The PDK used here is IHP SG13G2 with a modified .lib file: the timing, capacitance and power values were changed, while the .lef, .gds and wire RC files are unchanged. All results below are for the modified .lib, and differ from what the original PDK gives.

==> src/rtl/oven_sequencer_if.sv <==
// Signal bundle between the oven sequencer and the board/temperature model.
// The master side is the sequencer itself.
interface oven_sequencer_if;
    logic        pwr;
    logic        key_inc;
    logic        key_dec;
    logic [5:0]  step_sel;
    logic [9:0]  cur_temp;
    logic [9:0]  target_temp;
    logic [12:0] remaining_time;
    logic        heat_en;
    logic [2:0]  state;
    logic        done;

    modport master (
        input  pwr, key_inc, key_dec, step_sel, cur_temp,
        output target_temp, remaining_time, heat_en, state, done
    );

    modport slave (
        output pwr, key_inc, key_dec, step_sel, cur_temp,
        input  target_temp, remaining_time, heat_en, state, done
    );
endinterface

==> src/rtl/oven_sequencer.sv <==
// Oven master controller: set-point entry from two keys, preheat gating and
// a 1 s bake countdown. Every output comes straight from a register.
module oven_sequencer #(
    parameter int TICK_DIV     = 50000000,
    parameter int DEFAULT_TEMP = 300,
    parameter int MAX_TEMP     = 500,
    parameter int MIN_TEMP     = 65,
    parameter int MAX_TIME     = 1800,
    parameter int PREHEAT_TOL  = 5
) (
    input  logic               clk,
    input  logic               rst,
    oven_sequencer_if.master   bus
);

    typedef enum logic [2:0] {
        OFF      = 3'd0,
        SET_TEMP = 3'd1,
        SET_TIME = 3'd2,
        PREHEAT  = 3'd3,
        BAKE     = 3'd4,
        DONE     = 3'd5
    } state_t;

    localparam int CNT_W = (TICK_DIV > 1) ? $clog2(TICK_DIV) : 1;
    localparam logic [CNT_W-1:0] TICK_LAST = CNT_W'(TICK_DIV - 1);

    state_t            state_q, state_d;
    logic [9:0]        target_q, target_d;
    logic [12:0]       time_q, time_d;
    logic              heat_q, heat_d;
    logic              done_q, done_d;
    logic              key_inc_q, key_dec_q;
    logic              lockout_q, lockout_d;
    logic [CNT_W-1:0]  tick_cnt_q, tick_cnt_d;

    logic              inc_p, dec_p, confirm, tick, preheat_ok;
    logic signed [13:0] temp_step, time_step;
    logic signed [13:0] temp_sum, time_sum;
    logic [9:0]        temp_sat;
    logic [12:0]       time_sat;

    // A key falling while the other is still held is a confirm, never a step.
    assign inc_p   = key_inc_q & ~bus.key_inc & bus.key_dec & ~lockout_q;
    assign dec_p   = key_dec_q & ~bus.key_dec & bus.key_inc & ~lockout_q;
    assign confirm = ~bus.key_inc & ~bus.key_dec & ~lockout_q;
    assign tick    = (state_q == BAKE) && (tick_cnt_q == TICK_LAST);
    assign preheat_ok = ({1'b0, bus.cur_temp} + 11'(PREHEAT_TOL)) >= {1'b0, target_q};

    always_comb begin
        temp_step = '0;
        time_step = '0;
        casez (bus.step_sel)
            6'b?00001: begin temp_step = 14'sd5;   time_step = 14'sd5;   end
            6'b?00010: begin temp_step = 14'sd10;  time_step = 14'sd10;  end
            6'b?00100: begin temp_step = 14'sd25;  time_step = 14'sd30;  end
            6'b?01000: begin temp_step = 14'sd50;  time_step = 14'sd60;  end
            6'b?10000: begin temp_step = 14'sd100; time_step = 14'sd300; end
            default:   begin temp_step = '0;       time_step = '0;       end
        endcase
    end

    always_comb begin
        temp_sum = $signed({4'b0, target_q});
        time_sum = $signed({1'b0, time_q});
        if (inc_p) begin
            temp_sum = temp_sum + temp_step;
            time_sum = time_sum + time_step;
        end else if (dec_p) begin
            temp_sum = temp_sum - temp_step;
            time_sum = time_sum - time_step;
        end

        if (temp_sum > MAX_TEMP)
            temp_sat = 10'(MAX_TEMP);
        else if (temp_sum < MIN_TEMP)
            temp_sat = 10'(MIN_TEMP);
        else
            temp_sat = temp_sum[9:0];

        if (time_sum > MAX_TIME)
            time_sat = 13'(MAX_TIME);
        else if (time_sum < 0)
            time_sat = '0;
        else
            time_sat = time_sum[12:0];
    end

    // Next-state and next-output logic; power-off overrides everything.
    always_comb begin
        state_d    = state_q;
        target_d   = target_q;
        time_d     = time_q;
        heat_d     = 1'b0;
        done_d     = 1'b0;
        tick_cnt_d = '0;
        lockout_d  = lockout_q;

        if (confirm)
            lockout_d = 1'b1;
        else if (bus.key_inc && bus.key_dec)
            lockout_d = 1'b0;

        if (!bus.pwr) begin
            state_d  = OFF;
            target_d = 10'(DEFAULT_TEMP);
            time_d   = '0;
        end else begin
            case (state_q)
                OFF: state_d = SET_TEMP;
                SET_TEMP: begin
                    if (confirm)
                        state_d = SET_TIME;
                    else if (inc_p || dec_p)
                        target_d = temp_sat;
                end
                SET_TIME: begin
                    if (confirm) begin
                        if (time_q != '0)
                            state_d = PREHEAT;
                    end else if (inc_p || dec_p) begin
                        time_d = time_sat;
                    end
                end
                PREHEAT: begin
                    if (confirm) begin
                        state_d = SET_TEMP;
                    end else begin
                        heat_d = bus.cur_temp < target_q;
                        if (preheat_ok)
                            state_d = BAKE;
                    end
                end
                BAKE: begin
                    if (confirm) begin
                        state_d = SET_TEMP;
                    end else begin
                        heat_d = bus.cur_temp < target_q;
                        if (!tick) begin
                            tick_cnt_d = tick_cnt_q + 1'b1;
                        end else if (time_q <= 13'd1) begin
                            time_d  = '0;
                            state_d = DONE;
                            heat_d  = 1'b0;
                            done_d  = 1'b1;
                        end else begin
                            time_d = time_q - 1'b1;
                        end
                    end
                end
                DONE: begin
                    time_d = '0;
                    if (confirm)
                        state_d = SET_TEMP;
                    else
                        done_d = 1'b1;
                end
                default: state_d = OFF;
            endcase
        end
    end

    always_ff @(posedge clk) begin
        if (rst) begin
            state_q    <= OFF;
            target_q   <= 10'(DEFAULT_TEMP);
            time_q     <= '0;
            heat_q     <= 1'b0;
            done_q     <= 1'b0;
            key_inc_q  <= 1'b1;
            key_dec_q  <= 1'b1;
            lockout_q  <= 1'b0;
            tick_cnt_q <= '0;
        end else begin
            state_q    <= state_d;
            target_q   <= target_d;
            time_q     <= time_d;
            heat_q     <= heat_d;
            done_q     <= done_d;
            key_inc_q  <= bus.key_inc;
            key_dec_q  <= bus.key_dec;
            lockout_q  <= lockout_d;
            tick_cnt_q <= tick_cnt_d;
        end
    end

    assign bus.target_temp    = target_q;
    assign bus.remaining_time = time_q;
    assign bus.heat_en        = heat_q;
    assign bus.state          = state_q;
    assign bus.done           = done_q;

endmodule

==> src/flat_wrapper.sv <==
// flat-port wrapper written by rule: the top's interface ports become plain ports
module oven_sequencer_flat 
#(
    parameter int TICK_DIV     = 50000000,
    parameter int DEFAULT_TEMP = 300,
    parameter int MAX_TEMP     = 500,
    parameter int MIN_TEMP     = 65,
    parameter int MAX_TIME     = 1800,
    parameter int PREHEAT_TOL  = 5
)
  (clk, rst, bus_pwr, bus_key_inc, bus_key_dec, bus_step_sel, bus_cur_temp, bus_target_temp, bus_remaining_time, bus_heat_en, bus_state, bus_done);
  oven_sequencer_if bus_i ();
  input  logic clk;
  input  logic rst;
  input wire logic [$bits(bus_i.pwr)-1:0] bus_pwr;
  input wire logic [$bits(bus_i.key_inc)-1:0] bus_key_inc;
  input wire logic [$bits(bus_i.key_dec)-1:0] bus_key_dec;
  input wire logic [$bits(bus_i.step_sel)-1:0] bus_step_sel;
  input wire logic [$bits(bus_i.cur_temp)-1:0] bus_cur_temp;
  output wire logic [$bits(bus_i.target_temp)-1:0] bus_target_temp;
  output wire logic [$bits(bus_i.remaining_time)-1:0] bus_remaining_time;
  output wire logic [$bits(bus_i.heat_en)-1:0] bus_heat_en;
  output wire logic [$bits(bus_i.state)-1:0] bus_state;
  output wire logic [$bits(bus_i.done)-1:0] bus_done;
  assign bus_i.pwr = bus_pwr;
  assign bus_i.key_inc = bus_key_inc;
  assign bus_i.key_dec = bus_key_dec;
  assign bus_i.step_sel = bus_step_sel;
  assign bus_i.cur_temp = bus_cur_temp;
  assign bus_target_temp = bus_i.target_temp;
  assign bus_remaining_time = bus_i.remaining_time;
  assign bus_heat_en = bus_i.heat_en;
  assign bus_state = bus_i.state;
  assign bus_done = bus_i.done;
  oven_sequencer #(.TICK_DIV(TICK_DIV), .DEFAULT_TEMP(DEFAULT_TEMP), .MAX_TEMP(MAX_TEMP), .MIN_TEMP(MIN_TEMP), .MAX_TIME(MAX_TIME), .PREHEAT_TOL(PREHEAT_TOL)) u_core (.clk(clk), .rst(rst), .bus(bus_i));
endmodule
==> config.mk <==
export PLATFORM = ihp-sg13g2
export DESIGN_NAME = oven_sequencer_flat
export DESIGN_NICKNAME = d
export VERILOG_FILES = /design/src/rtl/oven_sequencer_if.sv /design/src/rtl/oven_sequencer.sv /design/src/flat_wrapper.sv
export SDC_FILE = /design/constraint.sdc
export NUM_CORES = 1
export LEC_CHECK = 0
export BUFFER_PORTS_ARGS = -buffer_cell sg13g2_buf_2
export CAP_MARGIN = 5
export CORE_MARGIN = 30
export CORE_UTILIZATION = 40
export CTS_CLUSTER_SIZE = 6
export DETAILED_ROUTE_END_ITERATION = 10
export LIB_FILES = /design/modified/sg13g2_stdcell_typ_1p20V_25C.lib
export SLEW_MARGIN = 20
export SYNTH_ARGS = -nofsm -noshare
export SYNTH_HDL_FRONTEND = slang
export SYNTH_SLANG_ARGS = --single-unit
export TNS_END_PERCENT = 30
==> constraint.sdc <==
create_clock -name clk -period 6.75 [get_ports clk]
set_input_delay 0.675 -clock clk [delete_from_list [all_inputs] [get_ports clk]]
set_output_delay 0.675 -clock clk [all_outputs]
set_load 0.01 [all_outputs]
==> ihp-sg13g2_excerpts/config.mk <==
# Excerpt of ihp-sg13g2/config.mk
# A value set with ?= is a default, which the design's own settings replace.
export DONT_USE_CELLS += \
sg13g2_lgcp_1 \
sg13g2_sighold \
sg13g2_slgcp_1 \
sg13g2_dfrbp_2
export IO_PLACER_V ?= Metal2
export IO_PLACER_H ?= Metal3
export CORE_MARGIN ?= 17.5
export PLACE_DENSITY ?= 0.65
export MIN_ROUTING_LAYER    ?= Metal2
export MAX_ROUTING_LAYER    ?= Metal5
==> ihp-sg13g2_excerpts/tech.lef <==
# Excerpt of ihp-sg13g2/lef/sg13g2_tech.lef
LAYER Metal1
  TYPE ROUTING ;
  DIRECTION HORIZONTAL ;
  PITCH 0.42 ;
  WIDTH 0.16 ;
END Metal1
LAYER Metal2
  TYPE ROUTING ;
  DIRECTION VERTICAL ;
  PITCH 0.48 ;
  WIDTH 0.20 ;
END Metal2
LAYER Metal3
  TYPE ROUTING ;
  DIRECTION HORIZONTAL ;
  PITCH 0.42 ;
  WIDTH 0.20 ;
END Metal3
LAYER Metal4
  TYPE ROUTING ;
  DIRECTION VERTICAL ;
  PITCH 0.48 ;
  WIDTH 0.20 ;
END Metal4
LAYER Metal5
  TYPE ROUTING ;
  DIRECTION HORIZONTAL ;
  PITCH 0.42 ;
  WIDTH 0.20 ;
END Metal5
# Excerpt of ihp-sg13g2/lef/sg13g2_stdcell.lef
SITE CoreSite
  CLASS CORE ;
  SIZE 0.48 BY 3.78 ;
END CoreSite
==> ihp-sg13g2_excerpts/setRC.tcl <==
# Excerpt of ihp-sg13g2/setRC.tcl
# Resistance in kohm and capacitance in pF, per um of wire. Final timing uses extracted values instead.
set_layer_rc -layer Metal2 -resistance 2.53519E-03 -capacitance 1.69121E-04
set_layer_rc -layer Metal3 -resistance 1.54329E-03 -capacitance 1.82832E-04
set_layer_rc -layer Metal4 -resistance 6.31424E-04 -capacitance 1.66454E-04
set_layer_rc -layer Metal5 -resistance 6.84051E-04 -capacitance 8.57431E-05
set_wire_rc -signal -resistance 2.07259E-03 -capacitance 1.73072E-04
set_wire_rc -clock -resistance 2.48603E-03 -capacitance 1.44812E-04
==> ihp-sg13g2_excerpts/modified/cells.lib <==
/* modified .lib: these are not the original PDK's values */
/* An excerpt, not the whole library; the values are the modified ones that the flow read. Cells:
   for some kinds of gate, the type with the most total area after synthesis. Some cells of the
   worst setup path after synthesis are included. Delay tables are given for some arcs of that path,
   cut to the rows and columns near its slews and loads. Where several tables fit an arc's edges,
   the slowest sets its delay; tables that set no delay on this path are left out. Further tables
   are examples, with their first few index points only. Everything else is left out. */
/* /design/modified/sg13g2_stdcell_typ_1p20V_25C.lib (modified) */
library (sg13g2_stdcell_typ_1p20V_25C) {
  delay_model : table_lookup;
  capacitive_load_unit (1,pf);
  leakage_power_unit : "1pW";
  time_unit : "1ns";
  voltage_unit : "1V";
  nom_voltage : 1.2;
  power_lut_template (POWER_7x7ds1) {
    variable_1 : input_transition_time;
    variable_2 : total_output_net_capacitance;
  }
  lu_table_template (TIMING_DELAY_7x7ds1) {
    variable_1 : input_net_transition;
    variable_2 : total_output_net_capacitance;
  }
  power_lut_template (passive_POWER_7x1ds1) {
    variable_1 : input_transition_time;
  }
  cell (sg13g2_a21oi_1) {
    area : 9.072;
    cell_leakage_power : 60.6728;
    pin (Y) {
      direction : "output";
      function : "!((A1*A2)+B1)";
      max_capacitance : 0.3;
    }
    pin (A1) {
      direction : "input";
      capacitance : 0.00247141;
    }
    pin (A2) {
      direction : "input";
      capacitance : 0.00250058;
    }
    pin (B1) {
      direction : "input";
      capacitance : 0.0023602;
    }
  }
  cell (sg13g2_a221oi_1) {
    area : 14.5152;
    pin (Y) {
      direction : "output";
      function : "!((A1*A2)+(B1*B2)+C1)";
      max_capacitance : 0.3;
      timing () {
        related_pin : "B2";
        timing_sense : negative_unate;
        timing_type : combinational;
        when : "(A1 * !A2 * B1 * !C1)";
        cell_rise (TIMING_DELAY_7x7ds1) {
          index_1 ("0.0186, 0.0966");
          index_2 ("0.001, 0.0234, 0.039");
          values ( \
            "0.14061, 0.402039, 0.58184", \
            "0.17851, 0.442243, 0.622481" \
          );
        }
      }
    }
    pin (A1) {
      direction : "input";
      capacitance : 0.00243257;
    }
    pin (A2) {
      direction : "input";
      capacitance : 0.00246203;
    }
    pin (B1) {
      direction : "input";
      capacitance : 0.00239811;
    }
    pin (B2) {
      direction : "input";
      capacitance : 0.00247688;
    }
    pin (C1) {
      direction : "input";
      capacitance : 0.00234184;
    }
  }
  cell (sg13g2_and2_1) {
    area : 9.072;
    cell_leakage_power : 103.208;
    pin (X) {
      direction : "output";
      function : "(A*B)";
      max_capacitance : 0.3;
      timing () {
        related_pin : "A";
        timing_sense : positive_unate;
        timing_type : combinational;
        cell_rise (TIMING_DELAY_7x7ds1) {
          index_1 ("0.0186, 0.0966, 0.174");
          index_2 ("0.001, 0.0234, 0.039");
          values ( \
            "0.0570158, 0.116171, 0.153755", \
            "0.084699, 0.144691, 0.18221", \
            "0.102865, 0.163568, 0.201281" \
          );
        }
      }
    }
    pin (A) {
      direction : "input";
      capacitance : 0.0021866;
    }
    pin (B) {
      direction : "input";
      capacitance : 0.00218106;
    }
  }
  cell (sg13g2_buf_1) {
    area : 7.2576;
    cell_leakage_power : 71.7061;
    pin (X) {
      direction : "output";
      function : "A";
      max_capacitance : 0.3;
    }
    pin (A) {
      direction : "input";
      capacitance : 0.00230866;
    }
  }
  cell (sg13g2_buf_4) {
    area : 14.5152;
    pin (X) {
      direction : "output";
      function : "A";
      max_capacitance : 1.2;
      timing () {
        related_pin : "A";
        timing_sense : positive_unate;
        timing_type : combinational;
        cell_fall (TIMING_DELAY_7x7ds1) {
          index_1 ("0.0966, 0.174");
          index_2 ("0.001, 0.0936");
          values ( \
            "0.123808, 0.204668", \
            "0.154411, 0.237858" \
          );
        }
      }
    }
    pin (A) {
      direction : "input";
      capacitance : 0.00377619;
    }
  }
  cell (sg13g2_dfrbpq_1) {
    area : 48.9888;
    cell_leakage_power : 234.837;
    pin (Q) {
      direction : "output";
      function : "IQ";
      max_capacitance : 0.3;
      timing () {
        related_pin : "CLK";
        timing_sense : non_unate;
        timing_type : rising_edge;
        cell_rise (TIMING_DELAY_7x7ds1) {
          index_1 ("0.0186, 0.0966, 0.174");
          index_2 ("0.001, 0.0234");
          values ( \
            "0.178196, 0.252574", \
            "0.221027, 0.29606", \
            "0.250289, 0.325185" \
          );
        }
      }
    }
    pin (CLK) {
      direction : "input";
      capacitance : 0.00240962;
      internal_power () {
        rise_power (passive_POWER_7x1ds1) {
          index_1 ("0.0186, 0.0966, 0.174");
          values ( \
            "0.00994212, 0.00959445, 0.00961821" \
          );
        }
      }
    }
    pin (D) {
      direction : "input";
      capacitance : 0.00123507;
    }
    pin (RESET_B) {
      direction : "input";
      capacitance : 0.00442539;
    }
    ff (IQ,IQN) {
      clear : "RESET_B'";
      clocked_on : "CLK";
      next_state : "D";
    }
  }
  cell (sg13g2_inv_1) {
    area : 5.4432;
    cell_leakage_power : 34.0217;
    pin (Y) {
      direction : "output";
      function : "!(A)";
      max_capacitance : 0.3;
      timing () {
        related_pin : "A";
        timing_sense : negative_unate;
        timing_type : combinational;
        cell_rise (TIMING_DELAY_7x7ds1) {
          index_1 ("0.0186, 0.0966");
          index_2 ("0.001, 0.0234, 0.039");
          values ( \
            "0.0205647, 0.0848969, 0.128137", \
            "0.0398334, 0.127379, 0.172342" \
          );
        }
      }
    }
    pin (A) {
      direction : "input";
      capacitance : 0.00306817;
    }
  }
  cell (sg13g2_mux2_1) {
    area : 18.144;
    cell_leakage_power : 103.462;
    pin (X) {
      direction : "output";
      function : "(!S*A0)+(S*A1)";
      max_capacitance : 0.3;
      timing () {
        related_pin : "A0";
        timing_sense : positive_unate;
        timing_type : combinational;
        cell_rise (TIMING_DELAY_7x7ds1) {
          index_1 ("0.0186, 0.0966, 0.174");
          index_2 ("0.001, 0.0234");
          values ( \
            "0.0730967, 0.138437", \
            "0.105955, 0.171603", \
            "0.128315, 0.194789" \
          );
        }
      }
    }
    pin (A0) {
      direction : "input";
      capacitance : 0.00291958;
    }
    pin (A1) {
      direction : "input";
      capacitance : 0.00302884;
    }
    pin (S) {
      direction : "input";
      capacitance : 0.00530283;
    }
  }
  cell (sg13g2_nand2_1) {
    area : 7.2576;
    cell_leakage_power : 56.0595;
    pin (Y) {
      direction : "output";
      function : "!(A*B)";
      max_capacitance : 0.3;
      timing () {
        related_pin : "A";
        timing_sense : negative_unate;
        timing_type : combinational;
        cell_rise (TIMING_DELAY_7x7ds1) {
          index_1 ("0.0186, 0.0966");
          index_2 ("0.001, 0.0234, 0.039");
          values ( \
            "0.01772, 0.067751, 0.101475", \
            "0.0340904, 0.10102, 0.135947" \
          );
        }
      }
    }
    pin (A) {
      direction : "input";
      capacitance : 0.00245304;
    }
    pin (B) {
      direction : "input";
      capacitance : 0.0025314;
    }
  }
  cell (sg13g2_nor2_1) {
    area : 7.2576;
    cell_leakage_power : 69.6557;
    pin (Y) {
      direction : "output";
      function : "!(A+B)";
      max_capacitance : 0.3;
      timing () {
        related_pin : "A";
        timing_sense : negative_unate;
        timing_type : combinational;
        cell_fall (TIMING_DELAY_7x7ds1) {
          index_1 ("0.0966, 0.174");
          index_2 ("0.001, 0.0234, 0.039");
          values ( \
            "0.0385775, 0.0924352, 0.120318", \
            "0.0498847, 0.118984, 0.151538" \
          );
        }
      }
      internal_power () {
        related_pin : "B";
        rise_power (POWER_7x7ds1) {
          index_1 ("0.0186, 0.0966, 0.174");
          index_2 ("0.001, 0.0234, 0.039");
          values ( \
            "0.00210409, 0.00249764, 0.0025", \
            "0.00202551, 0.00225905, 0.0022925", \
            "0.00217066, 0.00223821, 0.00225615" \
          );
        }
      }
    }
    pin (A) {
      direction : "input";
      capacitance : 0.00294946;
    }
    pin (B) {
      direction : "input";
      capacitance : 0.00283149;
    }
  }
  cell (sg13g2_o21ai_1) {
    area : 9.072;
    cell_leakage_power : 88.648;
    pin (Y) {
      direction : "output";
      function : "!((A1+A2)*B1)";
      max_capacitance : 0.3;
      timing () {
        related_pin : "A1";
        timing_sense : negative_unate;
        timing_type : combinational;
        cell_fall (TIMING_DELAY_7x7ds1) {
          index_1 ("0.0186, 0.0966, 0.174, 0.3294");
          index_2 ("0.001, 0.0234, 0.039");
          values ( \
            "0.0662701, 0.202179, 0.294717", \
            "0.104693, 0.252474, 0.345681", \
            "0.128537, 0.295006, 0.391896", \
            "0.159402, 0.364005, 0.47183" \
          );
        }
      }
      internal_power () {
        related_pin : "B1";
        rise_power (POWER_7x7ds1) {
          index_1 ("0.0186, 0.0966, 0.174");
          index_2 ("0.001, 0.0234");
          values ( \
            "0.00208863, 0.002722", \
            "0.00189948, 0.00243091", \
            "0.00208235, 0.00225251" \
          );
        }
      }
    }
    pin (A1) {
      direction : "input";
      capacitance : 0.00374242;
    }
    pin (A2) {
      direction : "input";
      capacitance : 0.00370807;
    }
    pin (B1) {
      direction : "input";
      capacitance : 0.00356269;
    }
  }
  cell (sg13g2_or2_1) {
    area : 9.072;
    cell_leakage_power : 49.4048;
    pin (X) {
      direction : "output";
      function : "(A+B)";
      max_capacitance : 0.3;
      timing () {
        related_pin : "A";
        timing_sense : positive_unate;
        timing_type : combinational;
        cell_rise (TIMING_DELAY_7x7ds1) {
          index_1 ("0.0186, 0.0966");
          index_2 ("0.001, 0.0234, 0.039");
          values ( \
            "0.077786, 0.168831, 0.228768", \
            "0.129072, 0.220839, 0.280849" \
          );
        }
      }
    }
    pin (A) {
      direction : "input";
      capacitance : 0.00241938;
    }
    pin (B) {
      direction : "input";
      capacitance : 0.00225118;
    }
  }
  cell (sg13g2_tiehi) {
    area : 7.2576;
    cell_leakage_power : 47.6142;
    pin (L_HI) {
      direction : "output";
      function : "1";
    }
  }
  cell (sg13g2_xnor2_1) {
    area : 14.5152;
    cell_leakage_power : 142.18;
    pin (Y) {
      direction : "output";
      function : "!(A^B)";
      max_capacitance : 0.3;
    }
    pin (A) {
      direction : "input";
      capacitance : 0.00416012;
    }
    pin (B) {
      direction : "input";
      capacitance : 0.00376535;
    }
  }
  cell (sg13g2_xor2_1) {
    area : 14.5152;
    pin (X) {
      direction : "output";
      function : "(A^B)";
      max_capacitance : 0.3;
      timing () {
        related_pin : "B";
        timing_sense : positive_unate;
        timing_type : combinational;
        when : "!A";
        cell_rise (TIMING_DELAY_7x7ds1) {
          index_1 ("0.0186, 0.0966");
          index_2 ("0.001, 0.0234");
          values ( \
            "0.0860876, 0.233849", \
            "0.122102, 0.272361" \
          );
        }
      }
    }
    pin (A) {
      direction : "input";
      capacitance : 0.0042515;
    }
    pin (B) {
      direction : "input";
      capacitance : 0.00380035;
    }
  }
}
# results with the modified .lib
Use of the excerpt's cells after synthesis
{ "synth_cells_by_type": {"columns": ["cell", "n", "area_um2"], "rows": [
  ["dfrbpq_1", 56, 2743.4],
  ["nor2_1", 117, 849.1],
  ["o21ai_1", 79, 716.7],
  ["a21oi_1", 72, 653.2],
  ["xnor2_1", 36, 522.5],
  ["buf_1", 71, 515.3],
  ["nand2_1", 65, 471.7],
  ["a221oi_1", 26, 377.4],
  ["xor2_1", 24, 348.4],
  ["or2_1", 20, 181.4],
  ["and2_1", 17, 154.2],
  ["inv_1", 28, 152.4],
  ["mux2_1", 5, 90.7],
  ["buf_4", 2, 29.0],
  ["tiehi", 1, 7.3],
  ["other types (18)", 216, 2343.5],
  ["total", 835, 10156.3]
]} }

Slew, load and delay along the worst setup path after synthesis
OpenSTA, ideal clock, no wires.
{ "synth_launch": {"kind": "input to register", "input_arrival_ns": 0.6750} }
{ "synth_path_arcs": {"columns": ["cell", "pins", "edge_in_out", "input_slew_ns", "fanout", "load_pF", "arc_delay_ns"], "rows": [
  ["buf_8", "A to X", "rise to rise", 0.0000, 10, 0.0311, 0.0727],
  ["xor2_1", "B to X", "rise to rise", 0.0348, 7, 0.0172, 0.2005],
  ["a22oi_1", "A1 to Y", "rise to fall", 0.1938, 1, 0.0036, 0.1505],
  ["buf_4", "A to X", "fall to fall", 0.1153, 5, 0.0151, 0.1436],
  ["a221oi_1", "A2 to Y", "fall to rise", 0.0373, 3, 0.0097, 0.2665],
  ["o21ai_1", "A1 to Y", "rise to fall", 0.2506, 4, 0.0121, 0.2356],
  ["a21oi_2", "A2 to Y", "fall to rise", 0.1643, 4, 0.0145, 0.1792],
  ["o21ai_1", "A1 to Y", "rise to fall", 0.1278, 2, 0.0047, 0.1399],
  ["a221oi_1", "B2 to Y", "fall to rise", 0.0841, 1, 0.0024, 0.1890],
  ["a221oi_1", "A1 to Y", "rise to fall", 0.1347, 1, 0.0024, 0.1396],
  ["a221oi_1", "A2 to Y", "fall to rise", 0.1079, 3, 0.0094, 0.2983],
  ["a21oi_2", "A1 to Y", "rise to fall", 0.2451, 4, 0.0098, 0.1569],
  ["a221oi_1", "A2 to Y", "fall to rise", 0.1103, 1, 0.0029, 0.2224],
  ["nor2_1", "A to Y", "rise to fall", 0.1444, 1, 0.0012, 0.0462]
]} }
{ "synth_path_end": {"arrival_time_ns": 3.1161, "t_required_ns": 6.6122, "setup_slack_ns": 3.4961} }

# results with the modified .lib
==> impl_metrics.ini <==
[die]
fp.dieW_um = 219.4
rows = 42
dieArea_um2 = 48110
ios = 49
die_h_um = 219.4
core_um2 = 25220
tapCellCount = 0
start_util_pct = 40.27

[pwr]
p_per_area_nw_per_um2 = 64.15
irDropWorstVdd_mv = 1.087
p_leak_nw = 721.2
finalPower_mw = 0.7026

[cells_and_area]
final_cells = 920
post-route-util_pct = 43.43
fillers = 1664
multiInputGateArea_um2 = 6637
drive_gt1_share_pct = 6.196
num-nets-final = 943
seqCellArea_um2 = 2743
area_delta_synth_final_pct = 7.842
diodes = 0
design_area_um2 = 10950

[timing]
clock_skew_ns = 0.007175
finalHoldViolations = 0
tightest_slew_ns = 0.4293
period_needed_ns = 3.800
setup_viol = 0
slew_viol_final = 0
setup_tns_ns = 0
fin_hold_ws_ns = 0.3304
drv_fanout = 0
rsz0062_at_grt = false
max_freq_mhz = 263.2
setup_ws_ns = 2.950
min_period_over_period_pct = 56.30
slew_headroom_pct = 82.88

[clock_network]
clkTransAtPathRegs_ns = 0.04
cts_max_path_buffers = 2
cts_tree = done
htreeDepth = 3
clk_latency_ns = 0.23
holdBufCountCts = 0
cts_root_buf = buf_8
clock_sink_count = 56
cts_made_buffers = 9
cts_setup_buffers = 0
cts_resized = 0

[synth]
synth_compound_area_share_pct = 22.02
synth_cell_type_count = 33
synth_xor_area_share_pct = 8.575
syn_inst = 835
ys.warnings.count = 1
syn_area_per_cell_um2 = 12.16
synth_comb_area_leader = simple AND/OR/NAND/NOR gates
syn-cell-area_um2 = 10160
yosys_register_bits = 56
muxShareOfSynthArea_pct = 1.644
ys_seq_area_share_pct = 27.01
ys.flop_type = dfrbpq_1
synth-simple-area-share_pct = 33.10

[drt]
routed_wl_um = 22100
drt_iter0_drc = 295
wl_per_cell_um = 24.02
drc = 0
vias = 5807
first_pass_iters = 4
via_per_inst = 6.312
ant_nets = 0

[critical_path]
r2r_cells = 13
critPathMaxFanout = 7
reg2reg_slack_ns = 3.59
max_stage_delay_ns = 0.43
criticalPathCategory = input port to register
cp.arrival_ns = 3.90
r2r_start = u_core.bus.remaining_time[3]
crit_top_cell = a221oi_1
r2r_end = u_core.bus.remaining_time[1]
cpMaxStageDelayCell = a221oi_1
critPathRequiredTime_ns = 6.85
cp-start-kind = input port
end_kind = register
cp_cell_sequence = buf_2 > buf_1 > xor2_1 > a22oi_1 > a221oi_1 > o21ai_1 > a21oi_2 > o21ai_1 > a221oi_1 > a221oi_1 > a221oi_1 > a21oi_2 > a221oi_1 > nor2_1

[flow_run]
cap_violations = 0

[outcome]
status = finished clean

[global_route]
gr-total-overflow = 0
antenna_found_initial = 0
grt_max_degree = 9
grt_pass1_wl_um = 35500
grtUsageTotal_pct = 6.124
grt_pass1_vias = 5736

[worst_hold_path]
min-delay-start = u_core.tick_cnt_q[0]
whs_path_depth = 1
min_to = u_core.tick_cnt_q[0]
worstHoldPathType = register to register

[placement]
pre_cts_slack_ns = 2.772
dpl_cell_area_um2 = 10740
io_buffers = 46
dp_cells = 911
gp_congestion = 0.4983
dp_hpwl_um = 17920
flip-flops by register name, indices dropped and copies added (netlist names):
signal and count:
u_core.tick_cnt_q 26, u_core.bus.state 3, u_core.bus.target_temp 9, u_core.bus.heat_en 1
u_core.bus.remaining_time 13, u_core.key_inc_q 1, u_core.key_dec_q 1, u_core.lockout_q 1
u_core.bus.done 1
final cells by class:
type                    count  share of cell area (%)
clock buffers               9                   1.938
inverters                  28                   1.391
tie cells                  57                   3.777
repair buffers             98                   7.255
flip-flops and latches     56                   25.05
multi-input cells         672                   60.59
worst max path at each step:
stage,start,to,slack (ns),depth (start not counted)
global route,bus_step_sel[4],u_core.bus.remaining_time[4],2.60,14
CTS,bus_step_sel[4],u_core.bus.remaining_time[4],3.03,14
finish,bus_step_sel[4],u_core.bus.remaining_time[4],2.95,14
floorplan,bus_step_sel[3],u_core.bus.remaining_time[4],3.50,14
global placement,bus_step_sel[4],u_core.bus.remaining_time[4],2.82,14
detailed placement,bus_step_sel[4],u_core.bus.remaining_time[4],2.77,14
power by group:
part | switching, mW | internal [mW] | total (mW)
combinational | 0.0522 | 0.0354 | 0.0877
clock | 0.0755 | 0.137 | 0.213
sequential | 0.000968 | 0.401 | 0.402
cells in the final DEF, fill, tap and decap left out, drive strengths merged:
cell,instances
nor2,117
a21oi,74
nor2b,19
nand3b,6
nand2b,26
mux4,2
nor4,19
tielo,1
xor2,24
nand2,65
nand4,22
a221oi,26
nand3,31
or4,5
o21ai,79
a22oi,19
xnor2,36
dfrbpq,56
and3,8
or2,20
and2,17
mux2,5
nor3,26
buf,107
tiehi,56
inv,28
or3,2
and4,4
a21o,20
cells by family after synthesis:
logic type / Yosys count
mux: 7
compound gates: 218
buf+inv: 105
flops: 56
simple gates: 387
xor+xnor: 60
other cells: 2
synthesized netlist by cell type, drive strengths merged, types with 6 or more instances:
master,number,area [µm²]
a21o,20,254.0
nor2,117,849.1
xor2,24,348.4
or2,20,181.4
o21ai,79,716.7
nand4,22,239.5
nor3,26,235.9
nand3,31,281.2
nor4,19,206.8
nand2,65,471.7
a22oi,19,206.1
inv,28,152.4
dfrbpq,56,2743
nor2b,19,172.4
nand2b,26,235.9
and3,8,101.6
buf,77,609.6
nand3b,6,76.20
a221oi,26,377.4
a21oi,74,682.2
xnor2,36,522.5
and2,17,154.2
per-layer routing:
| metal | GRT usage (%) | routed length, µm | vias to the layer above |
|---|---|---|---|
| Metal1 | - | - | 3063 |
| Metal5 | 0 | 32 | - |
| Metal2 | 15.12 | 11390 | 2616 |
| Metal3 | 9.927 | 9995 | 124 |
| Metal4 | 0 | 673 | 4 |
worst max-delay path, delay by kind of cell:
kind	cells	cell delay [ns]
AOI/OAI and AO/OA	10	2.65
buffers and inverters	2	0.29
xor gates and xnor gates	1	0.21
and+or+nand+nor	1	0.06
Power figures use the tool's default switching activity.
